==> config.mk <==
export PLATFORM = asap7
export DESIGN_NAME = flag_status_unit
export DESIGN_NICKNAME = d
export VERILOG_FILES = /design/src/rtl/cpu_pkg.sv /design/src/rtl/flag_status_unit_flag_reg.sv /design/src/rtl/flag_status_unit.sv
export SDC_FILE = /design/constraint.sdc
export NUM_CORES = 1
export LEC_CHECK = 0
export ABC_AREA = 1
export BUFFER_PORTS_ARGS = -buffer_cell BUFx2_ASAP7_75t_R
export CORE_MARGIN = 1.2
export CORE_UTILIZATION = 53
export CORNER = BC
export DETAILED_ROUTE_END_ITERATION = 12
export PLACE_DENSITY = 0.85
export SETUP_SLACK_MARGIN = 20.0
export SKIP_CTS_REPAIR_TIMING = 1
export SYNTH_ARGS = -nofsm -noshare
export SYNTH_HDL_FRONTEND = slang
export SYNTH_SLANG_ARGS = --single-unit
==> constraint.sdc <==
# times in ps, capacitances in fF
create_clock -name clk -period 150 [get_ports clk]
set_clock_uncertainty 5 [all_clocks]
set_input_delay 22.5 -clock clk [delete_from_list [all_inputs] [get_ports clk]]
set_output_delay 22.5 -clock clk [all_outputs]
set_load 0.5 [all_outputs]
==> src/rtl/cpu_pkg.sv <==
// Shared CPU types: NZCV flag bundle and exception FSM encoding.
// Also used by the condition tester for flags_t.
package cpu_pkg;

  typedef struct packed {
    logic n;
    logic z;
    logic c;
    logic v;
  } flags_t;

  localparam int FLAG_N = 3;
  localparam int FLAG_Z = 2;
  localparam int FLAG_C = 1;
  localparam int FLAG_V = 0;

  typedef enum logic {
    EXC_NORM = 1'b0,
    EXC_EXC  = 1'b1
  } exc_state_t;

endpackage

==> src/rtl/flag_status_unit_flag_reg.sv <==
// NZCV register with async active-low reset and load enable.
// Used for the pending, architectural and saved flag copies.
module flag_reg
  import cpu_pkg::*;
#(
  parameter flags_t RST = '0
) (
  input  logic   clk,
  input  logic   rst_n,
  input  logic   load,
  input  flags_t d,
  output flags_t q
);

  always_ff @(posedge clk or negedge rst_n) begin
    if (!rst_n)
      q <= RST;
    else if (load)
      q <= d;
  end

endmodule

==> src/rtl/flag_status_unit.sv <==
// NZCV status flags: capture from EX, one-cycle staging, commit,
// forwarding to the condition tester, and exception save/restore.
module flag_status_unit
  import cpu_pkg::*;
#(
  parameter logic [3:0] RESET_FLAGS = 4'b0000,
  parameter bit         FWD_EN      = 1'b1
) (
  input  logic       clk,
  input  logic       rst_n,
  input  logic       alu_n,
  input  logic       alu_z,
  input  logic       alu_c,
  input  logic       alu_v,
  input  logic       ex_valid,
  input  logic       ex_s_bit,
  input  logic       stall,
  input  logic       flush,
  input  logic       exc_entry,
  input  logic       exc_return,
  output logic       N,
  output logic       Z,
  output logic       C,
  output logic       V,
  output logic [3:0] arch_flags,
  output logic       flag_hazard,
  output logic       in_exc,
  output logic       exc_err
);

  exc_state_t state, state_nxt;
  logic       pend_v, pend_v_nxt;
  logic       err_nxt;
  logic       cap;
  logic       restore;
  logic       save;
  logic       arch_ld;
  flags_t     alu_f;
  flags_t     pend, arch, saved;
  flags_t     eff;
  flags_t     arch_d;

  assign alu_f = '{n: alu_n, z: alu_z, c: alu_c, v: alu_v};
  assign cap   = ex_valid & ex_s_bit & ~stall & ~flush;

  assign eff = (FWD_EN && pend_v) ? pend : arch;

  // Restore wins over a commit of the staged flags.
  assign arch_ld = restore | pend_v;
  assign arch_d  = restore ? saved : pend;

  flag_reg #(.RST('0)) u_pend (
    .clk   (clk),
    .rst_n (rst_n),
    .load  (cap),
    .d     (alu_f),
    .q     (pend)
  );

  flag_reg #(.RST(flags_t'(RESET_FLAGS))) u_arch (
    .clk   (clk),
    .rst_n (rst_n),
    .load  (arch_ld),
    .d     (arch_d),
    .q     (arch)
  );

  flag_reg #(.RST('0)) u_saved (
    .clk   (clk),
    .rst_n (rst_n),
    .load  (save),
    .d     (eff),
    .q     (saved)
  );

  always_ff @(posedge clk or negedge rst_n) begin
    if (!rst_n) begin
      state   <= EXC_NORM;
      pend_v  <= 1'b0;
      exc_err <= 1'b0;
    end else begin
      state   <= state_nxt;
      pend_v  <= pend_v_nxt;
      exc_err <= err_nxt;
    end
  end

  always_comb begin
    state_nxt  = state;
    save       = 1'b0;
    restore    = 1'b0;
    err_nxt    = 1'b0;
    pend_v_nxt = cap;
    unique case (state)
      EXC_NORM: begin
        if (exc_entry) begin
          save      = 1'b1;
          state_nxt = EXC_EXC;
        end else if (exc_return) begin
          err_nxt = 1'b1;
        end
      end
      EXC_EXC: begin
        if (exc_return) begin
          restore    = 1'b1;
          pend_v_nxt = 1'b0;
          state_nxt  = EXC_NORM;
        end else if (exc_entry) begin
          err_nxt = 1'b1;
        end
      end
      default: state_nxt = EXC_NORM;
    endcase
  end

  assign N           = eff.n;
  assign Z           = eff.z;
  assign C           = eff.c;
  assign V           = eff.v;
  assign arch_flags  = arch;
  assign flag_hazard = ex_valid & ex_s_bit;
  assign in_exc      = (state == EXC_EXC);

endmodule

==> Word-level counts from Yosys, hierarchy flattened <==
Cells that the tools add are included.
{ "totals": {"out_inout_bits": 11, "elab_cells": 35, "reg_bits": 15, "in_bits": 12} }
{ "classes": {"muxes": 13, "n_bitwise": 7} }
{ "op_table": {"columns": ["op", "n"], "rows": [
  ["$mux 1", 9],
  ["$mux 4", 2],
  ["$pmux 1 s2", 2],
  ["$and 1x1->1", 3],
  ["$not 1->1", 3],
  ["$or 1x1->1", 1]
]} }

==> Longest topological paths before layout <==
Gate-level depths: netlist of the first run.
{ "logic_depth": {"ltp_word": 5, "depth_mapped": 4, "ltp_nobuf": 4} }

==> By module <==
From an unflattened synthesis of the first run, not the netlist that was laid out.
{ "unflattened": {"cells_unflattened": 96, "hier_area_um2": 13.749} }
{ "by_module_without_submodules": {"columns": ["module", "area_per_inst_um2", "seq_area_each_um2", "cells_each", "n_inst"], "rows": [
  ["flag_reg", 3.047, 1.516, 18, 3],
  ["flag_status_unit", 4.607, 1.137, 42, 1]
]} }

==> Worst setup path after synthesis of the first run <==
OpenSTA, ideal clock, no wires.
{ "synth_timing": {"path_kind": "reg-to-reg", "from": "register state (netlist: in_exc)", "to": "register u_saved.q[0] (netlist bit)", "setup_slack_ps": 23.5, "arrival_time_ps": 106.4, "required_ps": 129.9, "stages_incl_launch_ff": 5, "setup_time_ps": 15.1, "n_path_buf": 1, "path_cell_list": "DFFASRHQNx1 AND2x4 BUFx12f NOR2x2 AOI21x1"} }
{ "synth_via": {"elab_chain_len": 1} }
{ "synth_lines": {"columns": ["element", "line_no", "text"], "rows": [
  ["start, declared", "flag_status_unit.sv:31", "exc_state_t state, state_nxt;"],
  ["start signal, assigned", "flag_status_unit.sv:82", "state <= state_nxt;"],
  ["$mux 1", "flag_status_unit.sv:94", "unique case (state)"],
  ["end signal, assigned", "flag_status_unit_flag_reg.sv:17", "q <= RST;"],
  ["end signal, assigned", "flag_status_unit_flag_reg.sv:19", "q <= d;"],
  ["end, declared", "flag_status_unit_flag_reg.sv:12", "output flags_t q"]
]} }
Every way passes these cells.
A chain may end at the register's enable or synchronous reset.

==> Worst setup path in the final report of the first run <==
{ "layout_timing": {"from": "register pend_v", "to": "output port C"} }
{ "layout_via": {"elab_chain_len": 1} }
{ "layout_lines": {"columns": ["element", "line_no", "text"], "rows": [
  ["start, declared", "flag_status_unit.sv:32", "logic pend_v, pend_v_nxt;"],
  ["start signal, assigned", "flag_status_unit.sv:83", "pend_v <= pend_v_nxt;"],
  ["$mux 4", "flag_status_unit.sv:46", "assign eff = (FWD_EN && pend_v) ? pend : arch;"],
  ["end, declared", "flag_status_unit.sv:23", "output logic C,"]
]} }
Every way passes these cells.

==> metrics.yaml, run 1 <==
pwr:
  leakage_nw: 8.74
  p_per_area_mw_per_mm2: 34900
  ir_worst_vdd_mv: 12.5
layout:
  antenna_cells: 0
  area_growth_pct: 38.6
  fin_nets: 157
  layout_common_cells: "26 x BUFx2, 19 x BUFx3, 15 x INVx1, 15 x DFFASRHQNx1, 15 x TIEHIx1"
  final_common_cell: "BUFx2"
  drive_above_1_share: 0.458
route:
  vias: 947
  wl_m2_um: 77
  m4_length_um: 26
  vias_per_cell: 5.32
  wl_m3_um: 137
  antenna_left: 0
  dr.pass1.iters: 2
  wirelength_um: 260
  drc: 0
  drt_iter0_markers: 21
  wl_per_cell_um: 1.46
clock_tree:
  clock_path_buffers: 2
  htreeDepth: 1
  cts_inserted_buffers: 3
  clk_latency_ps: 32
  cts-root-buf: "BUFx2"
  cts_tree: "built"
  clk_pin_slew_ps: 20
  cts_sinks: 15
place:
  post-place-ws_ps: 13.8
  portBuffers: 22
  dp_hpwl_um: 171
  gp_congestion: 0.480
global_routing:
  grt_max_degree: 16
  grt_pass1_wl_um: 342
  grt_pass1_vias: 832
  grt_overflow: 0
  track_usage: 0.0532
floorplan:
  die_h_um: 7.34
  die_width_um: 7.34
  rows: 17
  initial_utilization: 0.580
  io-pin-count: 23
  coreArea_sq_um: 22.3
  die_area_sq_um: 53.9
worst_setup_path:
  cp_cell_sequence: "BUFx3 -> NAND2x2 -> OAI21x1 -> INVx1 -> BUFx3"
  critPathLaunch: "pend_v"
  reg2reg_depth: 6
  rrSetupSlack_ps: 6
  cp_max_fo: 4
  crit_family: "flip-flops"
  crit_required_ps: 123
  cpPeakStageDelay_ps: 45
  cpMaxStageDelayCell: "DFFASRHQNx1"
  r2r_start: "pend_v"
  path_buf_inv: 3
  critical_path_depth: 5
  crit_arrival_ps: 145
  cp-start-kind: "flop"
  cpMostUsedCell: "BUFx3"
  end_kind: "output port"
  criticalPathCategory: "flop to output port"
status:
  status: "finished, violations left"
  violations: "negative setup slack"
synth:
  synth_seq_cells: 15
  ys_warn_count: 1
  synth_comb_area_leader: "simple AND/OR/NAND/NOR gates"
  synth-compound-area-share: 0.169
  seq_area_frac_synth: 0.440
  syn_area_per_cell_sq_um: 0.152
  synth_fa_ha_area_frac: 0
  synthDistinctLibCells: 18
  synth-simple-area-share: 0.260
  synth_xor_area_frac: 0
  synthCells: 85
  syn_area_sq_um: 12.9
sta:
  max_slew.worst_pin.slew_ps: 48.7
  tns_ps: -84.3
  slew_viol_final: 0
  worst_slack_ps: -22.5
  hold_viol_final: 0
  clock.fmax_mhz: 5800
  rsz0062_at_grt: "true"
  whs_ps: 4.35
  setup_viol: 4
  min_period_over_period: 1.15
  slew_headroom: 0.848
  period_needed_ps: 173
run:
  cap_violations: 0
hold_path:
  hold_start: "exc_return"
  min_path_cells: 3
  worstHoldPathType: "primary input to flop"
-- power by group --
part           internal, W   total, W  switching [W]  leakage, nW
Clock            0.0000356  0.0000850      0.0000494        0.174
Sequential        0.000189   0.000236      0.0000467         1.74
Combinational     0.000160   0.000305       0.000145         6.83
Total             0.000385   0.000626       0.000241         8.74
-- layer usage --
metal / vias up / part of all wire / track usage
M1: 358 / - / -
M2: 498 / 0.30 / 0.0996
M3: 68 / 0.53 / 0.106
M4: 23 / 0.10 / 0.0233
M5: 0 / 0.069 / 0.0330
M6: 0 / 0 / 0
M7: - / 0 / 0
-- cells by family after synthesis --
group                  Yosys count
AOI/OAI and AO/OA               19
buffers and inverters           23
other                            1
and+or+nand+nor                 27
DFF                             15
-- sequential cells by signal, indices dropped and copies added, names as in the netlist --
signal and flops:
u_arch.q 4, u_pend.q 4, u_saved.q 4, exc_err 1
in_exc 1, pend_v 1
-- synthesized netlist by cell type, drive strengths merged --
cell type	number	area (sq um)
INV	21	1.24
TIEHI	1	0.0437
NOR3	1	0.160
AOI21	5	0.583
BUF	2	0.408
DFFASRHQN	15	5.69
NOR2	6	0.875
OA21	1	0.102
NAND3	4	0.642
AO21	1	0.102
AND2	2	0.233
OAI21	12	1.40
NAND2	14	1.46
-- stage by stage --
step,power [W],cell area [sq um],std cells,utilization
after floorplan,0.000412,13.5,99,-
after global placement,0.000466,15.9,155,0.713
after detailed placement,0.000472,15.9,155,0.713
after CTS,0.000553,16.2,159,0.726
after global routing,0.000650,17.9,178,0.803
final,0.000626,17.9,178,0.803
-- worst register-to-register path, stage by stage (launching register included) --
cell	delay, ps
DFFASRHQNx1	45
BUFx3	22
NAND2x2	12
OAI21x1	11
BUFx3	16
BUFx3	13
OAI21x1	8
-- final cells by class --
cell class                 instances  area (sq um)
fill                             109          4.39
multi-input combinational         47          5.64
clock buffer                       4         0.292
tap                               34         0.991
tie                               15         0.656
sequential                        15          5.69
inverter                          21          1.24
timing repair buffer              42          3.41
-- final timing paths --
check                              end
min in group asynchronous  u_pend.q[3]
setup / recovery                     C
hold reg to reg            u_pend.q[3]
max in group asynchronous  u_pend.q[0]
setup reg to reg           u_arch.q[3]
hold / removal                 exc_err
Note: power is estimated with default switching activity, not from simulation.
==> run 2: changes to the inputs <==
--- a/config.mk
+++ b/config.mk
@@ -11,6 +11,7 @@
 export CORE_UTILIZATION = 53
 export CORNER = BC
 export DETAILED_ROUTE_END_ITERATION = 12
+export GPL_TIMING_DRIVEN = 0
 export PLACE_DENSITY = 0.85
 export SETUP_SLACK_MARGIN = 20.0
 export SKIP_CTS_REPAIR_TIMING = 1
==> metrics.yaml, run 2 (same netlist as run 1, synthesis figures left out) <==
global_routing:
  grt_pass1_vias: 868  # was 832
  grt_max_degree: 16  # unchanged
  grt_pass1_wl_um: 357  # was 342 um
  grt_overflow: 0  # unchanged
  track_usage: 0.0560  # was 0.0532
worst_setup_path:
  cp_max_fo: 8  # was 4
  r2r_start: "pend_v"  # unchanged
  cpPeakStageDelay_ps: 45  # about the same
  cpMaxStageDelayCell: "DFFASRHQNx1"  # unchanged
  critPathLaunch: "pend_v"  # unchanged
  criticalPathCategory: "flop to output port"  # unchanged
  cp_cell_sequence: "BUFx6f -> NAND2x2 -> OAI21x1 -> INVx1 -> BUFx3"  # was BUFx3 -> NAND2x2 -> OAI21x1 -> INVx1 -> BUFx3
  end_kind: "output port"  # unchanged
  crit_required_ps: 123  # about the same
  crit_arrival_ps: 146  # was 145 ps
  r2r_end: "u_arch.q[1]"  # was u_arch.q[3]
  cp-endpoint: "C"  # unchanged
  cp-start-kind: "flop"  # unchanged
  rrSetupSlack_ps: 5  # was 6 ps
  reg2reg_depth: 6  # unchanged
clock_tree:
  clk_pin_slew_ps: 21  # was 20 ps
  cts_tree: "built"  # unchanged
  cts-root-buf: "BUFx2"  # unchanged
  htreeDepth: 1  # unchanged
  cts_inserted_buffers: 3  # unchanged
  cts_sinks: 15  # unchanged
  clk_latency_ps: 33  # was 32 ps
  clock_path_buffers: 2  # unchanged
pwr:
  power.switching_w: 0.000246  # was 0.000241 W
  intPower_w: 0.000427  # was 0.000385 W
  switching_share: 0.365  # was 0.385
  ir_worst_vdd_mv: 15.2  # was 12.5 mV
  p_per_area_mw_per_mm2: 36800  # was 34,900 mW/mm^2
  p_seq_frac: 0.349  # was 0.377
  clkPwrFrac: 0.184  # was 0.136
  power_frac_comb: 0.467  # was 0.487
  power.total_w: 0.000672  # was 0.000626 W
  leakage_nw: 9.14  # was 8.74 nW
sta:
  hold_viol_final: 0  # unchanged
  rsz0062_at_grt: "true"  # unchanged
  worst_slack_ps: -23.2  # was -22.5 ps
  slew_headroom: 0.852  # was 0.848
  period_needed_ps: 173  # about the same
  max_slew.worst_pin.slew_ps: 47.5  # was 48.7 ps
  clock.fmax_mhz: 5770  # was 5800 MHz
  min_period_over_period: 1.15  # about the same
  slew_viol_final: 0  # unchanged
  setup_viol: 4  # unchanged
route:
  vias_per_cell: 5.34  # was 5.32
  wirelength_um: 273  # was 260 um
  drt_iter0_markers: 5  # was 21
  wl_per_cell_um: 1.53  # was 1.46 um
  dr.pass1.iters: 2  # unchanged
  drc: 0  # unchanged
  vias: 950  # was 947
  antenna_left: 0  # unchanged
layout:
  area_growth_pct: 41.3  # was 38.6%
  drive_above_1_share: 0.465  # was 0.458
  layout_common_cells: "25 x BUFx2, 18 x BUFx3, 15 x DFFASRHQNx1, 15 x TIEHIx1, 14 x INVx1"  # was 26 x BUFx2, 19 x BUFx3, 15 x INVx1, 15 x DFFASRHQNx1, 15 x TIEHIx1
  fin_nets: 157  # unchanged
  reg_top3: "u_arch.q: 4 flops, u_pend.q: 4 flops, u_saved.q: 4 flops"  # unchanged
  antenna_cells: 0  # unchanged
  final_common_cell: "BUFx2"  # unchanged
status:
  violations: "negative setup slack"  # unchanged
  status: "finished, violations left"  # unchanged
run:
  cap_violations: 0  # unchanged
place:
  post-place-ws_ps: 14.6  # was 13.8 ps
  dp_hpwl_um: 169  # was 171 um
  gp_congestion: 0.476  # was 0.480
  portBuffers: 22  # unchanged
floorplan:
  die_area_sq_um: 53.9  # unchanged
  coreArea_sq_um: 22.3  # unchanged
  initial_utilization: 0.580  # unchanged
  die_width_um: 7.34  # unchanged
  rows: 17  # unchanged
  io-pin-count: 23  # unchanged
  die_h_um: 7.34  # unchanged
hold_path:
  worstHoldPathType: "primary input to flop"  # unchanged
  hold_start: "exc_return"  # unchanged
run 2: changes by cell type in the layout (fill, tap and decap cells not counted):
cell	change
BUFx12	+1
BUFx12f	+1
BUFx2	-1
BUFx3	-1
INVx1	-1
INVx2	+1
run 2: critical path, delay by kind of cell (launching register included):
family,cells,cell delay [ps]
AOI/OAI and AO/OA,1,11
buffers and inverters,3,40
DFF,1,45
and+or+nand+nor,1,11
run 2: through the flow:
step,hold WS [ps],std cells,setup TNS [ps],utilization,instance area (sq um)
2_1_floorplan,0.597,99,0,-,13.5
3_3_place_gp,22.6,155,0,0.724,16.1
3_5_place_dp,22.9,155,0,0.724,16.1
4_1_cts,-12.7,159,-98.6,0.744,16.6
5_1_grt,2.17,178,-104,0.819,18.3
6_report,3.60,178,-81.1,0.819,18.3
run 2: worst min path at each step:
stage              endpoint  slack [ps]  depth (start not counted)
2_1_floorplan       exc_err         0.6                          0
3_3_place_gp         in_exc          23                          1
3_5_place_dp         in_exc          23                          1
4_1_cts        u_saved.q[0]         -13                          1
5_1_grt             exc_err           2                          3
6_report            exc_err           4                          3
run 2: layer usage:
layer  global-route usage  routed length (um)  vias up
M6                      0                   0        0
M2                 0.0959                  80      515
M4                 0.0209                  24       22
M3                  0.118                 147       55
M5                 0.0405                  21        0
M7                      0                   0        -
M1                      -                   -      358
run 2: layout make-up:
class | instances | area (sq um)
fillers | 107 | 4.04
repair buffers | 40 | 3.18
clock buffers | 4 | 0.452
plain buffers | 2 | 0.408
well taps | 34 | 0.991
inverters | 21 | 1.25
tie cells | 15 | 0.656
multi-input cells | 47 | 5.64
flip-flops and latches | 15 | 5.69
run 2: power groups by stage:
| stage | logic (W) | registers (W) | clock network (W) |
|---|---|---|---|
| floorplan | 0.000174 | 0.000238 | 0 |
| global placement | 0.000231 | 0.000239 | 0 |
| detailed placement | 0.000236 | 0.000241 | 0 |
| CTS | 0.000237 | 0.000237 | 0.000123 |
| global route | 0.000330 | 0.000237 | 0.000130 |
| finish | 0.000314 | 0.000235 | 0.000124 |
==> run 3: changes to the inputs <==
--- a/config.mk
+++ b/config.mk
@@ -5,10 +5,9 @@
 export SDC_FILE = /design/constraint.sdc
 export NUM_CORES = 1
 export LEC_CHECK = 0
-export ABC_AREA = 1
 export BUFFER_PORTS_ARGS = -buffer_cell BUFx2_ASAP7_75t_R
 export CORE_MARGIN = 1.2
-export CORE_UTILIZATION = 53
+export CORE_UTILIZATION = 51
 export CORNER = BC
 export DETAILED_ROUTE_END_ITERATION = 12
 export GPL_TIMING_DRIVEN = 0
==> metrics.yaml, run 3 <==
synth:
  async_flop_share: 1.00  # unchanged
  synthCells: 75  # was 85
  syn_area_per_cell_sq_um: 0.142  # was 0.152 sq um
  synth_top_area_share: 0.536  # was 0.440
  synth_area_leaders: "DFFASRHQNx1 54%, NAND2x1 9.9%, OA21x2 7.7%"  # was DFFASRHQNx1 44%, OAI21x1 11%, NAND2x1 6.8%
  synth.most_common_cell: "DFFASRHQNx1"
  synth_ff_type: "DFFASRHQNx1"  # unchanged
  synth_common_cells: "15 x DFFASRHQNx1, 14 x INVx1, 12 x NAND2x1, 9 x AND3x1, 8 x OA21x2"  # was 15 x DFFASRHQNx1, 15 x INVx1, 12 x OAI21x1, 10 x NAND2x1, 6 x NOR2x2
  synth_seq_cells: 15  # unchanged
  ys_warn_count: 1  # unchanged
  synth_top_cell_by_area: "DFFASRHQNx1"  # unchanged
  syn_area_sq_um: 10.6  # was 12.9 sq um
  synthDistinctLibCells: 15  # was 18
  seq_area_frac_synth: 0.536  # was 0.440
sta:
  whs_ps: 3.48  # was 3.60 ps
  slew_headroom: 0.888  # was 0.852
  clock.fmax_mhz: 6050  # was 5770 MHz
  slew_viol_final: 0  # unchanged
  hold_viol_final: 0  # unchanged
  rsz0062_at_grt: "true"  # unchanged
  setup_viol: 4  # unchanged
  worst_slack_ps: -15.2  # was -23.2 ps
  min_period_over_period: 1.10  # was 1.15
  period_needed_ps: 165  # was 173 ps
  max_slew.worst_pin.slew_ps: 35.9  # was 47.5 ps
global_routing:
  grt_max_degree: 16  # unchanged
  grt_overflow: 0  # unchanged
  track_usage: 0.0488  # was 0.0560
  grt_pass1_wl_um: 303  # was 357 um
  grt_pass1_vias: 750  # was 868
clock_tree:
  cts-root-buf: "BUFx2"  # unchanged
  htreeDepth: 1  # unchanged
  cts_tree: "built"  # unchanged
  cts_inserted_buffers: 3  # unchanged
  clk_latency_ps: 32  # was 33 ps
  clock_path_buffers: 2  # unchanged
  clk_pin_slew_ps: 20  # was 21 ps
  cts_sinks: 15  # unchanged
pwr:
  power.total_w: 0.000580  # was 0.000672 W
  clkPwrFrac: 0.211  # was 0.184
  intPower_w: 0.000406  # was 0.000427 W
  p_per_area_mw_per_mm2: 37300  # was 36,800 mW/mm^2
  p_seq_frac: 0.380  # was 0.349
  ir_worst_vdd_mv: 14.4  # was 15.2 mV
  power.switching_w: 0.000174  # was 0.000246 W
  power_frac_comb: 0.408  # was 0.467
  leakage_nw: 7.56  # was 9.14 nW
  switching_share: 0.300  # was 0.365
run:
  cap_violations: 0  # unchanged
floorplan:
  die_h_um: 6.96  # was 7.34 um
  coreArea_sq_um: 19.4  # was 22.3 sq um
  initial_utilization: 0.548  # was 0.580
  die_width_um: 6.96  # was 7.34 um
  rows: 16  # was 17
  io-pin-count: 23  # unchanged
  die_area_sq_um: 48.5  # was 53.9 sq um
worst_setup_path:
  crit_required_ps: 123  # about the same
  cp_cell_sequence: "BUFx6f -> NAND2x2 -> OA21x2 -> BUFx3"  # was BUFx6f -> NAND2x2 -> OAI21x1 -> INVx1 -> BUFx3
  cpPeakStageDelay_ps: 44  # was 45 ps
  cp_max_fo: 8  # unchanged
  path_buf_inv: 2  # was 3
  criticalPathCategory: "flop to output port"  # unchanged
  crit_arrival_ps: 138  # was 146 ps
  crit_family: "flip-flops"  # unchanged
  end_kind: "output port"  # unchanged
  cpMaxStageDelayCell: "DFFASRHQNx1"  # unchanged
  cp-start-kind: "flop"  # unchanged
place:
  gp_congestion: 0.466  # was 0.476
  post-place-ws_ps: 14.9  # was 14.6 ps
  portBuffers: 21  # was 22
  dp_hpwl_um: 143  # was 169 um
route:
  wl_per_cell_um: 1.35  # was 1.53 um
  wirelength_um: 214  # was 273 um
  antenna_left: 0  # unchanged
  vias_per_cell: 5.29  # was 5.34
  dr.pass1.iters: 2  # unchanged
  drt_iter0_markers: 20  # was 5
  drc: 0  # unchanged
  vias: 836  # was 950
hold_path:
  worstHoldPathType: "primary input to flop"  # unchanged
layout:
  final_common_cell: "BUFx2"  # unchanged
  fin_nets: 139  # was 157
  layout_common_cells: "21 x BUFx2, 16 x BUFx3, 15 x DFFASRHQNx1, 15 x TIEHIx1, 14 x INVx1"  # was 25 x BUFx2, 18 x BUFx3, 15 x DFFASRHQNx1, 15 x TIEHIx1, 14 x INVx1
  drive_above_1_share: 0.460  # was 0.465
  post-route-util: 0.802  # was 0.819
  nFillCells: 94  # was 107
  antenna_cells: 0  # unchanged
  area_growth_pct: 46.3  # was 41.3%
  reg_top3: "u_arch.q: 4 flops, u_pend.q: 4 flops, u_saved.q: 4 flops"  # unchanged
status:
  violations: "negative setup slack"  # unchanged
  status: "finished, violations left"  # unchanged
run 3: path summary, 6_finish.rpt:
check / from / endpoint / slack (ps) / cells past startpoint
min in group asynchronous: rst_n / u_saved.q[2] / 11 / 4
worst max register to register: pend_v / u_saved.q[3] / 12 / 5
worst min register to register: u_pend.q[0] / u_pend.q[0] / 43 / 2
max in group asynchronous: rst_n / u_arch.q[3] / 90 / 5
worst min-delay path: exc_entry / exc_err / 3 / 3
worst max-delay path: pend_v / C / -15 / 4
run 3: layout make-up:
cell class,instances,area [sq um],share of cell area
well taps,32,0.933,0.0601
flip-flops and latches,15,5.69,0.366
plain buffers,2,0.233,0.0150
repair buffers,33,2.62,0.169
tie cells,15,0.656,0.0423
clock buffers,4,0.452,0.0291
multi-input cells,42,4.26,0.274
inverters,15,0.685,0.0441
run 3: logic make-up (layout without fill, tap and decap cells):
logic type / Yosys count / count (layout) / share of synthesized area
other: 1 / 15 / 0.00412
buffers and inverters: 17 / 54 / 0.0865
AND/OR/NAND/NOR: 24 / 24 / 0.203
AO/OA/AOI/OAI: 18 / 18 / 0.170
flip-flops: 15 / 15 / 0.536
run 3: power by group through the flow:
stage,Clock [W],Combinational [W],Sequential [W]
floorplan,0,0.000127,0.000218
global placement,0,0.000183,0.000220
detailed placement,0,0.000184,0.000221
CTS,0.000123,0.000186,0.000217
global route,0.000128,0.000249,0.000223
finish,0.000123,0.000237,0.000220
run 3: metal layers:
| metal | vias up | global-route usage | wire length (um) |
|---|---|---|---|
| M6 | 0 | 0 | 0 |
| M7 | - | 0 | 0 |
| M1 | 321 | - | - |
| M4 | 19 | 0.0238 | 25 |
| M5 | 0 | 0.0314 | 13 |
| M2 | 427 | 0.0871 | 64 |
| M3 | 69 | 0.0984 | 110 |
run 3: worst register-to-register path, stage by stage (launching register included):
cell and delay [ps]:
DFFASRHQNx1 44, BUFx6f 19, NAND2x1 11, OA21x2 18
BUFx3 13, OA21x2 16
run 3: through the flow:
stage,TNS [ps],instances,area [sq um]
finish,-58.8,158,15.5
global route,-77.6,158,15.5
CTS,-60.4,146,14.1
detailed placement,0,142,13.7
global placement,0,142,13.7
floorplan,0,89,11.2
